[config.mk]
export PLATFORM = asap7
export DESIGN_NAME = regfifo_param
export DESIGN_NICKNAME = d
export VERILOG_FILES = /design/src/rtl/regfifo_param.sv
export SDC_FILE = /design/constraint.sdc
export NUM_CORES = 1
export LEC_CHECK = 0
export BUFFER_PORTS_ARGS = -buffer_cell BUFx2_ASAP7_75t_R
export CORE_ASPECT_RATIO = 1.4
export CORE_MARGIN = 1
export CORE_UTILIZATION = 60
export CORNER = TC
export CTS_CLUSTER_SIZE = 24
export DETAILED_ROUTE_END_ITERATION = 10
export GPL_ROUTABILITY_DRIVEN = 0
export PLACE_DENSITY = 0.82
export SETUP_SLACK_MARGIN = 2.0
export SLEW_MARGIN = 25
export SYNTH_ARGS = -nofsm -noshare
export SYNTH_HDL_FRONTEND = slang
export SYNTH_SLANG_ARGS = --single-unit
[constraint.sdc]
# times in ps, capacitances in fF
create_clock -name clk -period 270 [get_ports clk]
set_input_delay 67.5 -clock clk [delete_from_list [all_inputs] [get_ports clk]]
set_output_delay 67.5 -clock clk [all_outputs]
set_load 2 [all_outputs]
[src/rtl/regfifo_param.sv]
// regfifo_param: parametrised register-based first-word-fall-through FIFO.
// Entry 0 is always the head, so dout needs no read pointer. Occupancy is a
// binary counter, and full/empty/almost_full are decoded from it.
// Optional macro REGFIFO_ERR_FLAG_EN enables the sticky overflow/underflow
// flags and err_clr. When the macro is undefined, both flags are tied to 0
// and err_clr is ignored.
module regfifo_param #(
    parameter int WIDTH    = 32,
    parameter int DEPTH    = 4,
    parameter int AFULL_TH = 3,
    parameter int CNT_W    = $clog2(DEPTH + 1)
) (
    input  logic             clk,
    input  logic             srst,
    input  logic             wr_en,
    input  logic [WIDTH-1:0] din,
    input  logic             rd_en,
    output logic [WIDTH-1:0] dout,
    output logic             full,
    output logic             empty,
    output logic             almost_full,
    output logic [CNT_W-1:0] count,
    output logic             overflow,
    output logic             underflow,
    input  logic             err_clr
);

    logic [WIDTH-1:0] mem [DEPTH];
    logic [CNT_W-1:0] cnt;
    logic             push_ok;
    logic             pop_ok;

    // A read frees a slot in the same cycle, so a full FIFO still accepts a write alongside a read.
    assign push_ok = wr_en & (~full | rd_en);
    assign pop_ok  = rd_en & ~empty;

    assign full        = (cnt == CNT_W'(DEPTH));
    assign empty       = (cnt == '0);
    assign almost_full = (cnt >= CNT_W'(AFULL_TH));
    assign count       = cnt;
    assign dout        = mem[0];

    // The storage shifts toward the head on a pop. A push lands just past the
    // last valid entry, one slot lower if a pop happens in the same cycle.
    always_ff @(posedge clk) begin
        if (srst) begin
            for (int i = 0; i < DEPTH; i++) begin
                mem[i] <= '0;
            end
        end else if (pop_ok) begin
            for (int i = 0; i < DEPTH - 1; i++) begin
                if (push_ok && (i == int'(cnt) - 1)) begin
                    mem[i] <= din;
                end else begin
                    mem[i] <= mem[i+1];
                end
            end
            if (push_ok && (DEPTH - 1 == int'(cnt) - 1)) begin
                mem[DEPTH-1] <= din;
            end else begin
                mem[DEPTH-1] <= '0;
            end
        end else if (push_ok) begin
            for (int i = 0; i < DEPTH; i++) begin
                if (i == int'(cnt)) begin
                    mem[i] <= din;
                end
            end
        end
    end

    // The counter moves only when exactly one of push and pop is accepted, so it stays within 0..DEPTH.
    always_ff @(posedge clk) begin
        if (srst) begin
            cnt <= '0;
        end else if (push_ok && !pop_ok) begin
            cnt <= cnt + CNT_W'(1);
        end else if (pop_ok && !push_ok) begin
            cnt <= cnt - CNT_W'(1);
        end
    end

`ifdef REGFIFO_ERR_FLAG_EN
    logic ovf_event;
    logic unf_event;

    // An overflow event is a dropped write. An underflow event is a read while empty, even if a write is accepted.
    assign ovf_event = wr_en & full & ~rd_en;
    assign unf_event = rd_en & empty;

    // The flags are sticky. A new event wins over err_clr in the same cycle.
    always_ff @(posedge clk) begin
        if (srst) begin
            overflow  <= 1'b0;
            underflow <= 1'b0;
        end else begin
            overflow  <= ovf_event | (overflow & ~err_clr);
            underflow <= unf_event | (underflow & ~err_clr);
        end
    end
`else
    logic err_clr_unused;

    assign err_clr_unused = err_clr;
    assign overflow       = 1'b0;
    assign underflow      = 1'b0;
`endif

endmodule

Yosys cells after proc, flatten, opt, wreduce, memory -nomap -nowiden:

Memory sizes are Yosys's and may differ from the RTL's.
Index checks and enable logic that the tools add are counted.

* $add $sub $neg: 3
* magnitude comparators: 1
* eq/ne operators: 7
* multiplexer cells: 68
* bitwise gates (word level): 17
* reductions and logical operators: 12

Operator list (count)
* 2-to-1 mux 32 bit: 12
* 2-to-1 mux 1 bit: 54
* zero test 32 bit: 1
* bitwise OR 1 bit: 13
* == test 3 x 4 -> 1 bit, first input constant: 2
* == test 3 bit, first input constant: 2
* logical AND 1 bit: 6
* zero test 3 bit: 2
* 2-to-1 mux 3 bit: 2
* == test 2 x 4 -> 1 bit, first input constant: 1
* subtractor 3 x 1 -> 4 bit, second input constant: 1
* adder 3 x 1 -> 3 bit, second input constant: 1
* == test 2 x 3 -> 1 bit, first input constant: 1
* == test 3 bit, second input constant: 1
* >= comparator 3 x 2 -> 1 bit, second input constant: 1
* subtractor 3 x 1 -> 3 bit, second input constant: 1
* bitwise AND 1 bit: 2
* zero test 1 bit: 2
* inverter 1 bit: 2
* nonzero test 2 bit: 1

* flip-flop bits (word level): 3
* RAM bits: 128
* bits of input ports: 37
* output and inout bits: 40
* logic and storage cells: 110
* memories: 1

Memory list
* mem: words 4, bits a word 32, read ports 4, clocked after Yosys merged registers in 0, wr ports 4, line 28 `logic [WIDTH-1:0] mem [DEPTH];`

Depth between registers and ports, before layout:

Gate-level depths: netlist of the first run.

* word-level depth: 12
* depth in mapped cells: 7
* mapped depth without buffers: 4

Worst setup path before layout of the first run:

Ideal clock, no wire load.

* kind: register -> register
* from: reg cnt[0] (netlist: count[0])
* to: mem mem[1][2]
* library setup time: 20.9 ps
* arrival: 236.3 ps
* required time: 249.1 ps
* path slack: 12.8 ps
* cell stages (with the launch flop): 7
* path buffers: 2
* clock period less this slack: 257.2 ps
* path through: DFFHQNx1 OA211x2 BUFx6f BUFx4f OR4x1 OA21x2 OAI22x1

RTL lines
* from (decl): line 29 `logic [CNT_W-1:0] cnt;`
* from (signal assigned): line 77 `cnt <= cnt + CNT_W'(1);`
* from (signal assigned): line 79 `cnt <= cnt - CNT_W'(1);`
* to (decl): line 28

==> flow_metrics.env, run 1 <==
export IMPL_routedWlPerCell_um=2.48
export IMPL_grt_pass1_vias=6960
export IMPL_synth_distinct_cells=35
export IMPL_drt_initial_drc_count=170
export IMPL_via_per_inst=7.91
export IMPL_p_int_mw=1.12
export IMPL_clkLatencyLatePin_ps=84
export IMPL_cts_buffers=17
export IMPL_rsz0062_at_grt="true"
export IMPL_switching_share=0.268
export IMPL_critPathMostFrequentCell="BUFx3"
export IMPL_finalSetupTns_ps=-3133
export IMPL_crit_path_end_kind="register"
export IMPL_cts_sinks=131
export IMPL_syn_area_um2=99.5
export IMPL_design_area_um2=122
export IMPL_startpoint_type="register"
export IMPL_hpwl_um=1400
export IMPL_cp_num_buf_inv=5
export IMPL_path_clk_slew_ps=16
export IMPL_switching_power_mw=0.411
export IMPL_syn_area_per_cell_um2=0.133
export IMPL_p_per_area_nw_per_um2=12600
export IMPL_floorplan_initialDensity=0.606
export IMPL_fin_crit_sh=1.13
export IMPL_setup_viol=134
export IMPL_ir_worst_vdd_mv=5.68
export IMPL_port_buffers=73
export IMPL_coreArea_um2=164
export IMPL_synth_cells=747
export IMPL_grt_usage=0.113
export IMPL_synth_warnings=1
export IMPL_finalWorstSetupSlack_ps=-34.2
export IMPL_max_stage_delay_ps=56
export IMPL_clock_fmax_mhz=3290
export IMPL_status="finished with violations"
export IMPL_nets=905
export IMPL_drive_above_1_share=0.395
export IMPL_crit_arrival_ps=370
export IMPL_ios=77
export IMPL_fillers=685
export IMPL_synth_top_area_share=0.384
export IMPL_cts_tree="done"
export IMPL_worst_pin_slew_ps=75.8
export IMPL_yosysTopAreaCell="DFFHQNx1"
export IMPL_dp_cells=902
export IMPL_combPwrFrac=0.168
export IMPL_place_area_um2=106
export IMPL_cp_data_required_time_ps=336
export IMPL_finalCriticalPeriod_ps=304
export IMPL_synthTopCellsByArea="DFFHQNx1 (38%), OAI22x1 (9.4%), OA21x2 (7.1%)"
export IMPL_grt_max_degree=50
export IMPL_cap_violations=0
export IMPL_hold_violations=0
export IMPL_leakage_nw=128
export IMPL_drv_slew=0
export IMPL_critPathMaxFanout=7
export IMPL_finalNonFillerCells=992
export IMPL_ctsHoldBuffers=0
export IMPL_clkPwrFrac=0.418
export IMPL_area_growth_pct=22.4
export IMPL_overflow=0
export IMPL_die_w_um=12.9
export IMPL_ant_nets=0
export IMPL_path_cells="BUFx3 > BUFx3 > BUFx6f > OA211x2 > BUFx3 > BUFx6f > OR4x1 > OA21x2 > OAI22x1"
export IMPL_die_area_um2=222
export IMPL_drt_total_wl_um=2460
export IMPL_clk_path_buf_depth=2
export IMPL_num_rows=56
export IMPL_dr_pass1_iters=4
export IMPL_cts_root_buf="BUFx4"
export IMPL_yosys_register_bits=131
export IMPL_clock_skew_ps=5.68
export IMPL_min_path_type="in2reg"
export IMPL_htree_levels=4
export IMPL_holdWs_ps=7.57
export IMPL_vias=7851
export IMPL_slew_headroom=0.763
export IMPL_crit_family="buffers and inverters"
export IMPL_pwr_share_seq=0.414
export IMPL_diodes=0
export IMPL_crit_slowest_cell="DFFHQNx1"
export IMPL_drc=0
export IMPL_violations="negative setup slack"
export IMPL_synth_seq_area_share=0.384
export IMPL_die_h_um=17.2
export IMPL_crit_type="reg2reg"
export IMPL_grt_pass1_wl_um=3320
## routing by layer
layer	wire length, µm	vias up	track usage
M5	107	0	0.0380
M3	1400	640	0.260
M2	706	4186	0.221
M7	0	-	0
M1	-	2921	-
M6	0	0	0
M4	246	104	0.0269
## cell usage after synthesis
| master | count |
|---|---|
| DFFHQNx1 | 131 |
| INVx1 | 98 |
| OA21x2 | 69 |
| OR4x1 | 66 |
| OAI22x1 | 64 |
| BUFx2 | 39 |
| OAI21x1 | 34 |
| OR3x1 | 34 |
| AO32x1 | 32 |
| NOR2x1 | 32 |
| AO22x2 | 30 |
| AO21x1 | 28 |
| BUFx3 | 17 |
| BUFx6f | 16 |
| BUFx4f | 9 |
| AO21x2 | 7 |
| AND3x1 | 6 |
| NAND2x1 | 5 |
| OA211x2 | 4 |
| OR2x2 | 4 |
| INVx3 | 3 |
| AND4x1 | 2 |
| AO22x1 | 2 |
| AOI21x1 | 2 |
| BUFx12f | 2 |
| NOR3x2 | 2 |
| AND5x1 | 1 |
| AO31x2 | 1 |
| AOI211x1 | 1 |
| INVx2 | 1 |
| INVx5 | 1 |
| NAND3x2 | 1 |
| TIELOx1 | 1 |
| XNOR2x2 | 1 |
| XOR2x1 | 1 |
## placed cells by master (no fill, tap or decap), types with 3 or more instances in the layout
master | Yosys | routed
OR3x1 | 34 | 34
NOR2x1 | 32 | 32
AO21x1 | 28 | 26
BUFx2 | 39 | 70
AND3x1 | 6 | 5
AO22x2 | 30 | 32
AO21x2 | 7 | 9
BUFx4 | 0 | 3
AO32x1 | 32 | 32
BUFx3 | 17 | 29
INVx1 | 98 | 97
INVx5 | 1 | 3
INVx3 | 3 | 5
OAI21x1 | 34 | 34
BUFx10 | 0 | 19
OR2x2 | 4 | 3
DFFHQNx1 | 131 | 131
OA211x2 | 4 | 4
NAND2x1 | 5 | 3
BUFx6f | 16 | 71
OA21x2 | 69 | 69
BUFx4f | 9 | 4
BUFx12f | 2 | 9
OR4x1 | 66 | 66
OAI22x1 | 64 | 64
## registers in the layout, summed over array words and instances (netlist names)
signal / flops
count: 3
mem: 128
## power groups by stage
| stage | logic (mW) | clock network [mW] | registers (mW) |
|---|---|---|---|
| after floorplan | 0.169 | 0 | 0.651 |
| after global placement | 0.212 | 0 | 0.652 |
| after detailed placement | 0.214 | 0 | 0.652 |
| after CTS | 0.227 | 0.635 | 0.634 |
| after global routing | 0.265 | 0.655 | 0.635 |
| final | 0.257 | 0.639 | 0.634 |
## cell families after synthesis
logic type | Yosys count | synth area share
buffers and inverters | 186 | 0.130
flip-flops | 131 | 0.384
AND/OR/NAND/NOR | 153 | 0.151
XOR/XNOR | 2 | 0.00337
AO/OA/AOI/OAI | 274 | 0.332
other | 1 | 0.000440
## metrics by stage
step | power (mW) | setup slack, ps | util
2_1_floorplan | 0.820 | 12.8 | -
3_3_place_gp | 0.863 | 0.886 | 0.648
3_5_place_dp | 0.866 | -1.85 | 0.648
4_1_cts | 1.50 | -24.9 | 0.704
5_1_grt | 1.56 | -38.6 | 0.742
6_report | 1.53 | -34.2 | 0.742
## cell type report
type / count / area [µm²] / share of cell area
clock buffer: 23 / 4.84 / 0.0398
tap: 112 / 3.27 / 0.0268
timing repair buffer: 184 / 21.0 / 0.173
inverter: 103 / 4.71 / 0.0387
tie: 2 / 0.0875 / 0.000718
clock inverter: 8 / 0.729 / 0.00599
sequential: 131 / 38.2 / 0.314
multi-input combinational: 429 / 48.9 / 0.402
## what timing repair did
item | CTS | global route
pin swaps | 33 | 82
gates cloned | 5 | 21
hold endpoints to repair | 0 | 0
setup buffers | 17 | 18
resized for setup | 42 | 77
setup endpoints to repair | 8 | 134
## worst reg2reg max path, stage delays in order (launching register included)
cell and delay, ps:
DFFHQNx1 56, BUFx3 27, BUFx3 19, BUFx6f 16, OA211x2 41, BUFx3 27
BUFx6f 20, OR4x1 41, OA21x2 23, OAI22x1 16
## path summary, 6_finish.rpt
kind,to,from,slack (ps),cells past startpoint
max,mem[0][3]$_DFFE_PP_,count[0]$_SDFFE_PP0P_,-34,9
min,mem[3][4]$_DFFE_PP_,din[4],8,2
max reg2reg,mem[0][3]$_DFFE_PP_,count[0]$_SDFFE_PP0P_,-34,9
min reg2reg,mem[1][28]$_SDFFCE_PN0P_,mem[1][28]$_SDFFCE_PN0P_,51,1
(Power assumes the default switching activity.)
==> inputs of run 2 (changes only) <==
Settings changed: ABC_CLOCK_PERIOD_IN_PS set to 270, PLACE_DENSITY 0.82 to 0.79, REMOVE_ABC_BUFFERS set to 1.
==> run 2 against run 1 <==
Compared with the run above:
- the flow still finishes with violations (negative setup slack)
- global-route usage rose by 1.0 points
- via count fell by 2.2%
- wire length fell by 5.2%
- critical path type is now reg2out
- critical endpoint is now almost_full
==> flow_metrics.env, run 2 (synthesis gave the netlist of run 1 again) <==
export IMPL_cts_sinks=131
export IMPL_violations="negative setup slack"
export IMPL_hold_violations=0
export IMPL_ant_nets=0
export IMPL_finalCriticalPeriod_ps=296
export IMPL_fin_crit_sh=1.10
export IMPL_grt_pass1_vias=7072
export IMPL_drive_above_1_share=0.377
export IMPL_htree_levels=4
export IMPL_status="finished with violations"
export IMPL_layout_commonest_cell="DFFHQNx1"
export IMPL_m2_length_um=718
export IMPL_drc=0
export IMPL_finalNonFillerCells=967
export IMPL_setup_viol=127
export IMPL_die_h_um=17.2
export IMPL_design_area_um2=119
export IMPL_crit_arrival_ps=229
export IMPL_crit_path_end_kind="output pin"
export IMPL_grt_pass1_wl_um=3540
export IMPL_worst_pin_slew_ps=85.5
export IMPL_largest_reg_flops=128
export IMPL_num_rows=56
export IMPL_diodes=0
export IMPL_area_growth_pct=19.1
export IMPL_die_w_um=12.9
export IMPL_via_per_inst=7.94
export IMPL_max_stage_delay_ps=61
export IMPL_dr_wl_m3_um=1270
export IMPL_port_buffers=73
export IMPL_min_path_type="in2reg"
export IMPL_startpoint_type="register"
export IMPL_p_per_area_nw_per_um2=13200
export IMPL_cp_num_buf_inv=2
export IMPL_cts_tree="done"
export IMPL_critPathMaxFanout=4
export IMPL_clk_path_buf_depth=2
export IMPL_hpwl_um=1350
export IMPL_rsz0062_at_grt="true"
export IMPL_dp_cells=901
export IMPL_crit_slowest_cell="DFFHQNx1"
export IMPL_ir_worst_vdd_mv=7.28
export IMPL_ios=77
export IMPL_clock_skew_ps=5.50
export IMPL_path_cells="BUFx6f > OR2x6 > NAND2x2 > BUFx6f"
export IMPL_clkLatencyLatePin_ps=83
export IMPL_path_clk_slew_ps=16
export IMPL_ff2ff_path_depth=8
export IMPL_drv_slew=0
export IMPL_grt_usage=0.124
export IMPL_nets=880
export IMPL_cts_root_buf="BUFx4"
export IMPL_cp_data_required_time_ps=203
export IMPL_cap_violations=0
export IMPL_crit_type="reg2out"
export IMPL_critPathMostFrequentCell="BUFx6f"
export IMPL_cts_buffers=17
export IMPL_routedWlPerCell_um=2.41
export IMPL_vias=7675
export IMPL_floorplan_initialDensity=0.606
export IMPL_clock_fmax_mhz=3370
export IMPL_coreArea_um2=164
export IMPL_whs_path_depth=2
export IMPL_finalSetupTns_ps=-1603
export IMPL_holdWs_ps=6.92
export IMPL_final_cell_mix="DFFHQNx1 (130), INVx1 (97), BUFx2 (71), OA21x2 (69), OR4x1 (66)"
export IMPL_drt_initial_drc_count=213
export IMPL_finalWorstSetupSlack_ps=-26.4
export IMPL_leakage_nw=118
export IMPL_crit_family="flip-flops"
export IMPL_power_total_mw=1.56
export IMPL_place_area_um2=106
export IMPL_cp_depth=4
export IMPL_grt_max_degree=44
export IMPL_dr_pass1_iters=4
export IMPL_drt_total_wl_um=2330
export IMPL_slew_headroom=0.733
export IMPL_top_register="mem"
export IMPL_die_area_um2=222
export IMPL_overflow=0
export IMPL_wl_m4_um=272
run 2: cell type report:
class / count / area [µm²]
tie cells: 2 / 0.0875
fillers: 754 / 45.6
well taps: 112 / 3.27
clock inverters: 6 / 0.773
inverters: 103 / 4.68
flip-flops and latches: 131 / 38.2
clock buffers: 25 / 5.48
multi-input cells: 429 / 48.9
repair buffers: 159 / 17.1
run 2: final timing paths:
check                           slack (ps)                  end             startpoint
worst max-delay path                   -26          almost_full  count[1]$_SDFFE_PP0P_
worst min-delay path                     7  mem[3][2]$_DFFE_PP_                 din[2]
worst max register to register         -25  mem[3][0]$_DFFE_PP_  count[1]$_SDFFE_PP0P_
worst min register to register          52  mem[0][7]$_DFFE_PP_    mem[0][7]$_DFFE_PP_
run 2: where the power goes:
group	switching, mW	leakage, nW	internal, mW
registers	0.0188	29.0	0.615
clock network	0.249	8.98	0.438
logic	0.138	80.4	0.105
total	0.406	118	1.16
run 2: repair_timing:
item,CTS,global route
endpoints found under the hold margin,0,0
resized for setup,47,32
setup buffers,18,3
setup endpoints to repair,38,134
cloned,9,6
pin swaps,60,19
hold buffers,0,0
run 2: stage by stage:
step / setup slack (ps) / util
final: -26.4 / 0.722
after global routing: -36.1 / 0.722
after CTS: -27.2 / 0.710
after detailed placement: -4.02 / 0.645
after global placement: 3.49 / 0.645
after floorplan: -252 / -
run 2: per-layer routing:
metal / part of all wire / track usage / vias up
M7: 0 / 0 / -
M6: 0 / 0 / 0
M5: 0.030 / 0.0324 / 0
M4: 0.12 / 0.0292 / 77
M3: 0.54 / 0.279 / 609
M2: 0.31 / 0.255 / 4118
M1: - / - / 2871
==> inputs of run 3 (changes only) <==
Settings changed: CORE_UTILIZATION 60 to 57, PLACE_DENSITY 0.79 to 0.76.
==> run 3 against run 2 <==
Compared with the run above:
- die area rose by 4.5%
- final cell count rose by 1.8%
- sequential cell count did not move
- critical endpoint unchanged
- global-route usage fell by 0.65 points
- first-iteration DRC count fell by 28%
- the run still ends with negative setup slack unresolved
- clock power rose by 4.7%
- core utilization fell by 1.1 points
- maximum frequency fell by 2.3%
==> flow_metrics.env, run 3 (synthesis gave the netlist of run 1 again) <==
export IMPL_final_cell_mix="DFFHQNx1 (131), INVx1 (98), OA21x2 (69), BUFx2 (69), OR4x1 (66)"
export IMPL_r2r_end="mem[1][31]$_SDFFCE_PN0P_"
export IMPL_drc=0
export IMPL_die_area_um2=232
export IMPL_area_growth_pct=22.3
export IMPL_die_w_um=13.2
export IMPL_layout_commonest_cell="DFFHQNx1"
export IMPL_finalNonFillerCells=984
export IMPL_max_stage_delay_ps=57
export IMPL_grt_max_degree=53
export IMPL_cp_startpoint="count[1]$_SDFFE_PP0P_"
export IMPL_finalWorstSetupSlack_ps=-33.4
export IMPL_path_clk_slew_ps=17
export IMPL_place_area_um2=107
export IMPL_routedWlPerCell_um=2.41
export IMPL_top_register="mem"
export IMPL_clock_fmax_mhz=3300
export IMPL_drv_slew=0
export IMPL_ios=77
export IMPL_startpoint_type="register"
export IMPL_cts_buffers=17
export IMPL_slew_headroom=0.679
export IMPL_power_total_mw=1.62
export IMPL_violations="negative setup slack"
export IMPL_ff2ff_path_depth=10
export IMPL_floorplan_initialDensity=0.581
export IMPL_crit_path_end_kind="output pin"
export IMPL_via_per_inst=7.84
export IMPL_path_cells="BUFx6f > OR2x6 > BUFx6f > NAND2x2 > BUFx6f"
export IMPL_ff2ff_setup_slack_ps=-22
export IMPL_setup_viol=121
export IMPL_coreArea_um2=171
export IMPL_drt_initial_drc_count=154
export IMPL_num_rows=57
export IMPL_ant_nets=0
export IMPL_critPathMostFrequentCell="BUFx6f"
export IMPL_hpwl_um=1400
export IMPL_grt_usage=0.117
export IMPL_hold_violations=0
export IMPL_cp_num_buf_inv=3
export IMPL_cts_sinks=131
export IMPL_fillers=764
export IMPL_crit_path_end="almost_full"
export IMPL_finalSetupTns_ps=-1382
export IMPL_drt_total_wl_um=2370
export IMPL_port_buffers=73
export IMPL_cts_tree="done"
export IMPL_dp_cells=906
export IMPL_holdWs_ps=6.70
export IMPL_final_util=0.711
export IMPL_dr_pass1_iters=4
export IMPL_cts_root_buf="BUFx4"
export IMPL_critPathMaxFanout=2
export IMPL_preCtsSetupSlack_ps=-6.48
export IMPL_clkLatencyLatePin_ps=85
export IMPL_rr_startpoint="count[1]$_SDFFE_PP0P_"
export IMPL_crit_type="reg2out"
export IMPL_grt_pass1_wl_um=3500
export IMPL_clock_skew_ps=5.69
export IMPL_overflow=0
export IMPL_crit_family="buffers and inverters"
export IMPL_cp_depth=5
export IMPL_status="finished with violations"
export IMPL_crit_slowest_cell="DFFHQNx1"
export IMPL_drive_above_1_share=0.386
export IMPL_p_per_area_nw_per_um2=13300
export IMPL_crit_arrival_ps=236
export IMPL_finalCriticalPeriod_ps=303
export IMPL_cp_data_required_time_ps=203
export IMPL_leakage_nw=126
export IMPL_largest_reg_flops=128
export IMPL_worst_pin_slew_ps=103
export IMPL_grt_pass1_vias=7108
export IMPL_diodes=0
export IMPL_fin_crit_sh=1.12
export IMPL_rsz0062_at_grt="true"
export IMPL_ir_worst_vdd_mv=10.3
export IMPL_cap_violations=0
export IMPL_htree_levels=4
export IMPL_min_path_type="in2reg"
export IMPL_vias=7713
export IMPL_nets=894
export IMPL_die_h_um=17.6
export IMPL_design_area_um2=122
export IMPL_clk_path_buf_depth=2
==> run 3: cell count changes in the layout (fill, tap and decap cells not counted), moves of 2 or more <==
cell,before,now
INVx3,5,7
BUFx4f,2,5
BUFx3,34,27
BUFx6f,45,59
BUFx12f,7,13
BUFx10,20,22
BUFx2,71,69
==> run 3: area by class of cell <==
cell class              count  area [µm²]  share of cell area
multi-input cells         429        49.0               0.403
flip-flops and latches    131        38.2               0.314
repair buffers            173        20.0               0.164
clock buffers              26        5.90              0.0485
inverters                 103        4.67              0.0384
well taps                 114        3.32              0.0273
clock inverters             6       0.496             0.00407
tie cells                   2      0.0875            0.000719
==> run 3: timing repair <==
| action | CTS | global route |
|---|---|---|
| resized for setup | 42 | 63 |
| gates cloned | 5 | 16 |
| endpoints found under the setup margin | 32 | 134 |
| hold buffers | 0 | 0 |
| setup buffers | 15 | 10 |
| pin swaps | 27 | 32 |
==> run 3: where the power goes <==
part           internal, mW  switching [mW]
combinational         0.122           0.142
sequential            0.616          0.0187
clock                 0.471           0.247
==> run 3: worst min path at each step <==
stage | from | slack (ps) | end | cells after the start
after floorplan | mem[1][0]$_SDFFCE_PN0P_ | 50 | mem[1][0]$_SDFFCE_PN0P_ | 1
after global placement | mem[1][4]$_SDFFCE_PN0P_ | 51 | mem[1][4]$_SDFFCE_PN0P_ | 1
after detailed placement | mem[1][7]$_SDFFCE_PN0P_ | 51 | mem[1][7]$_SDFFCE_PN0P_ | 1
after CTS | din[6] | 6 | mem[3][6]$_DFFE_PP_ | 2
after global routing | din[6] | 2 | mem[3][6]$_DFFE_PP_ | 2
final | din[6] | 7 | mem[3][6]$_DFFE_PP_ | 2
==> run 3: per-layer routing <==
layer | track usage | routed length [µm]
M2 | 0.244 | 757
M6 | 0 | 0
M4 | 0.0279 | 253
M7 | 0 | 0
M3 | 0.259 | 1270
M5 | 0.0362 | 87
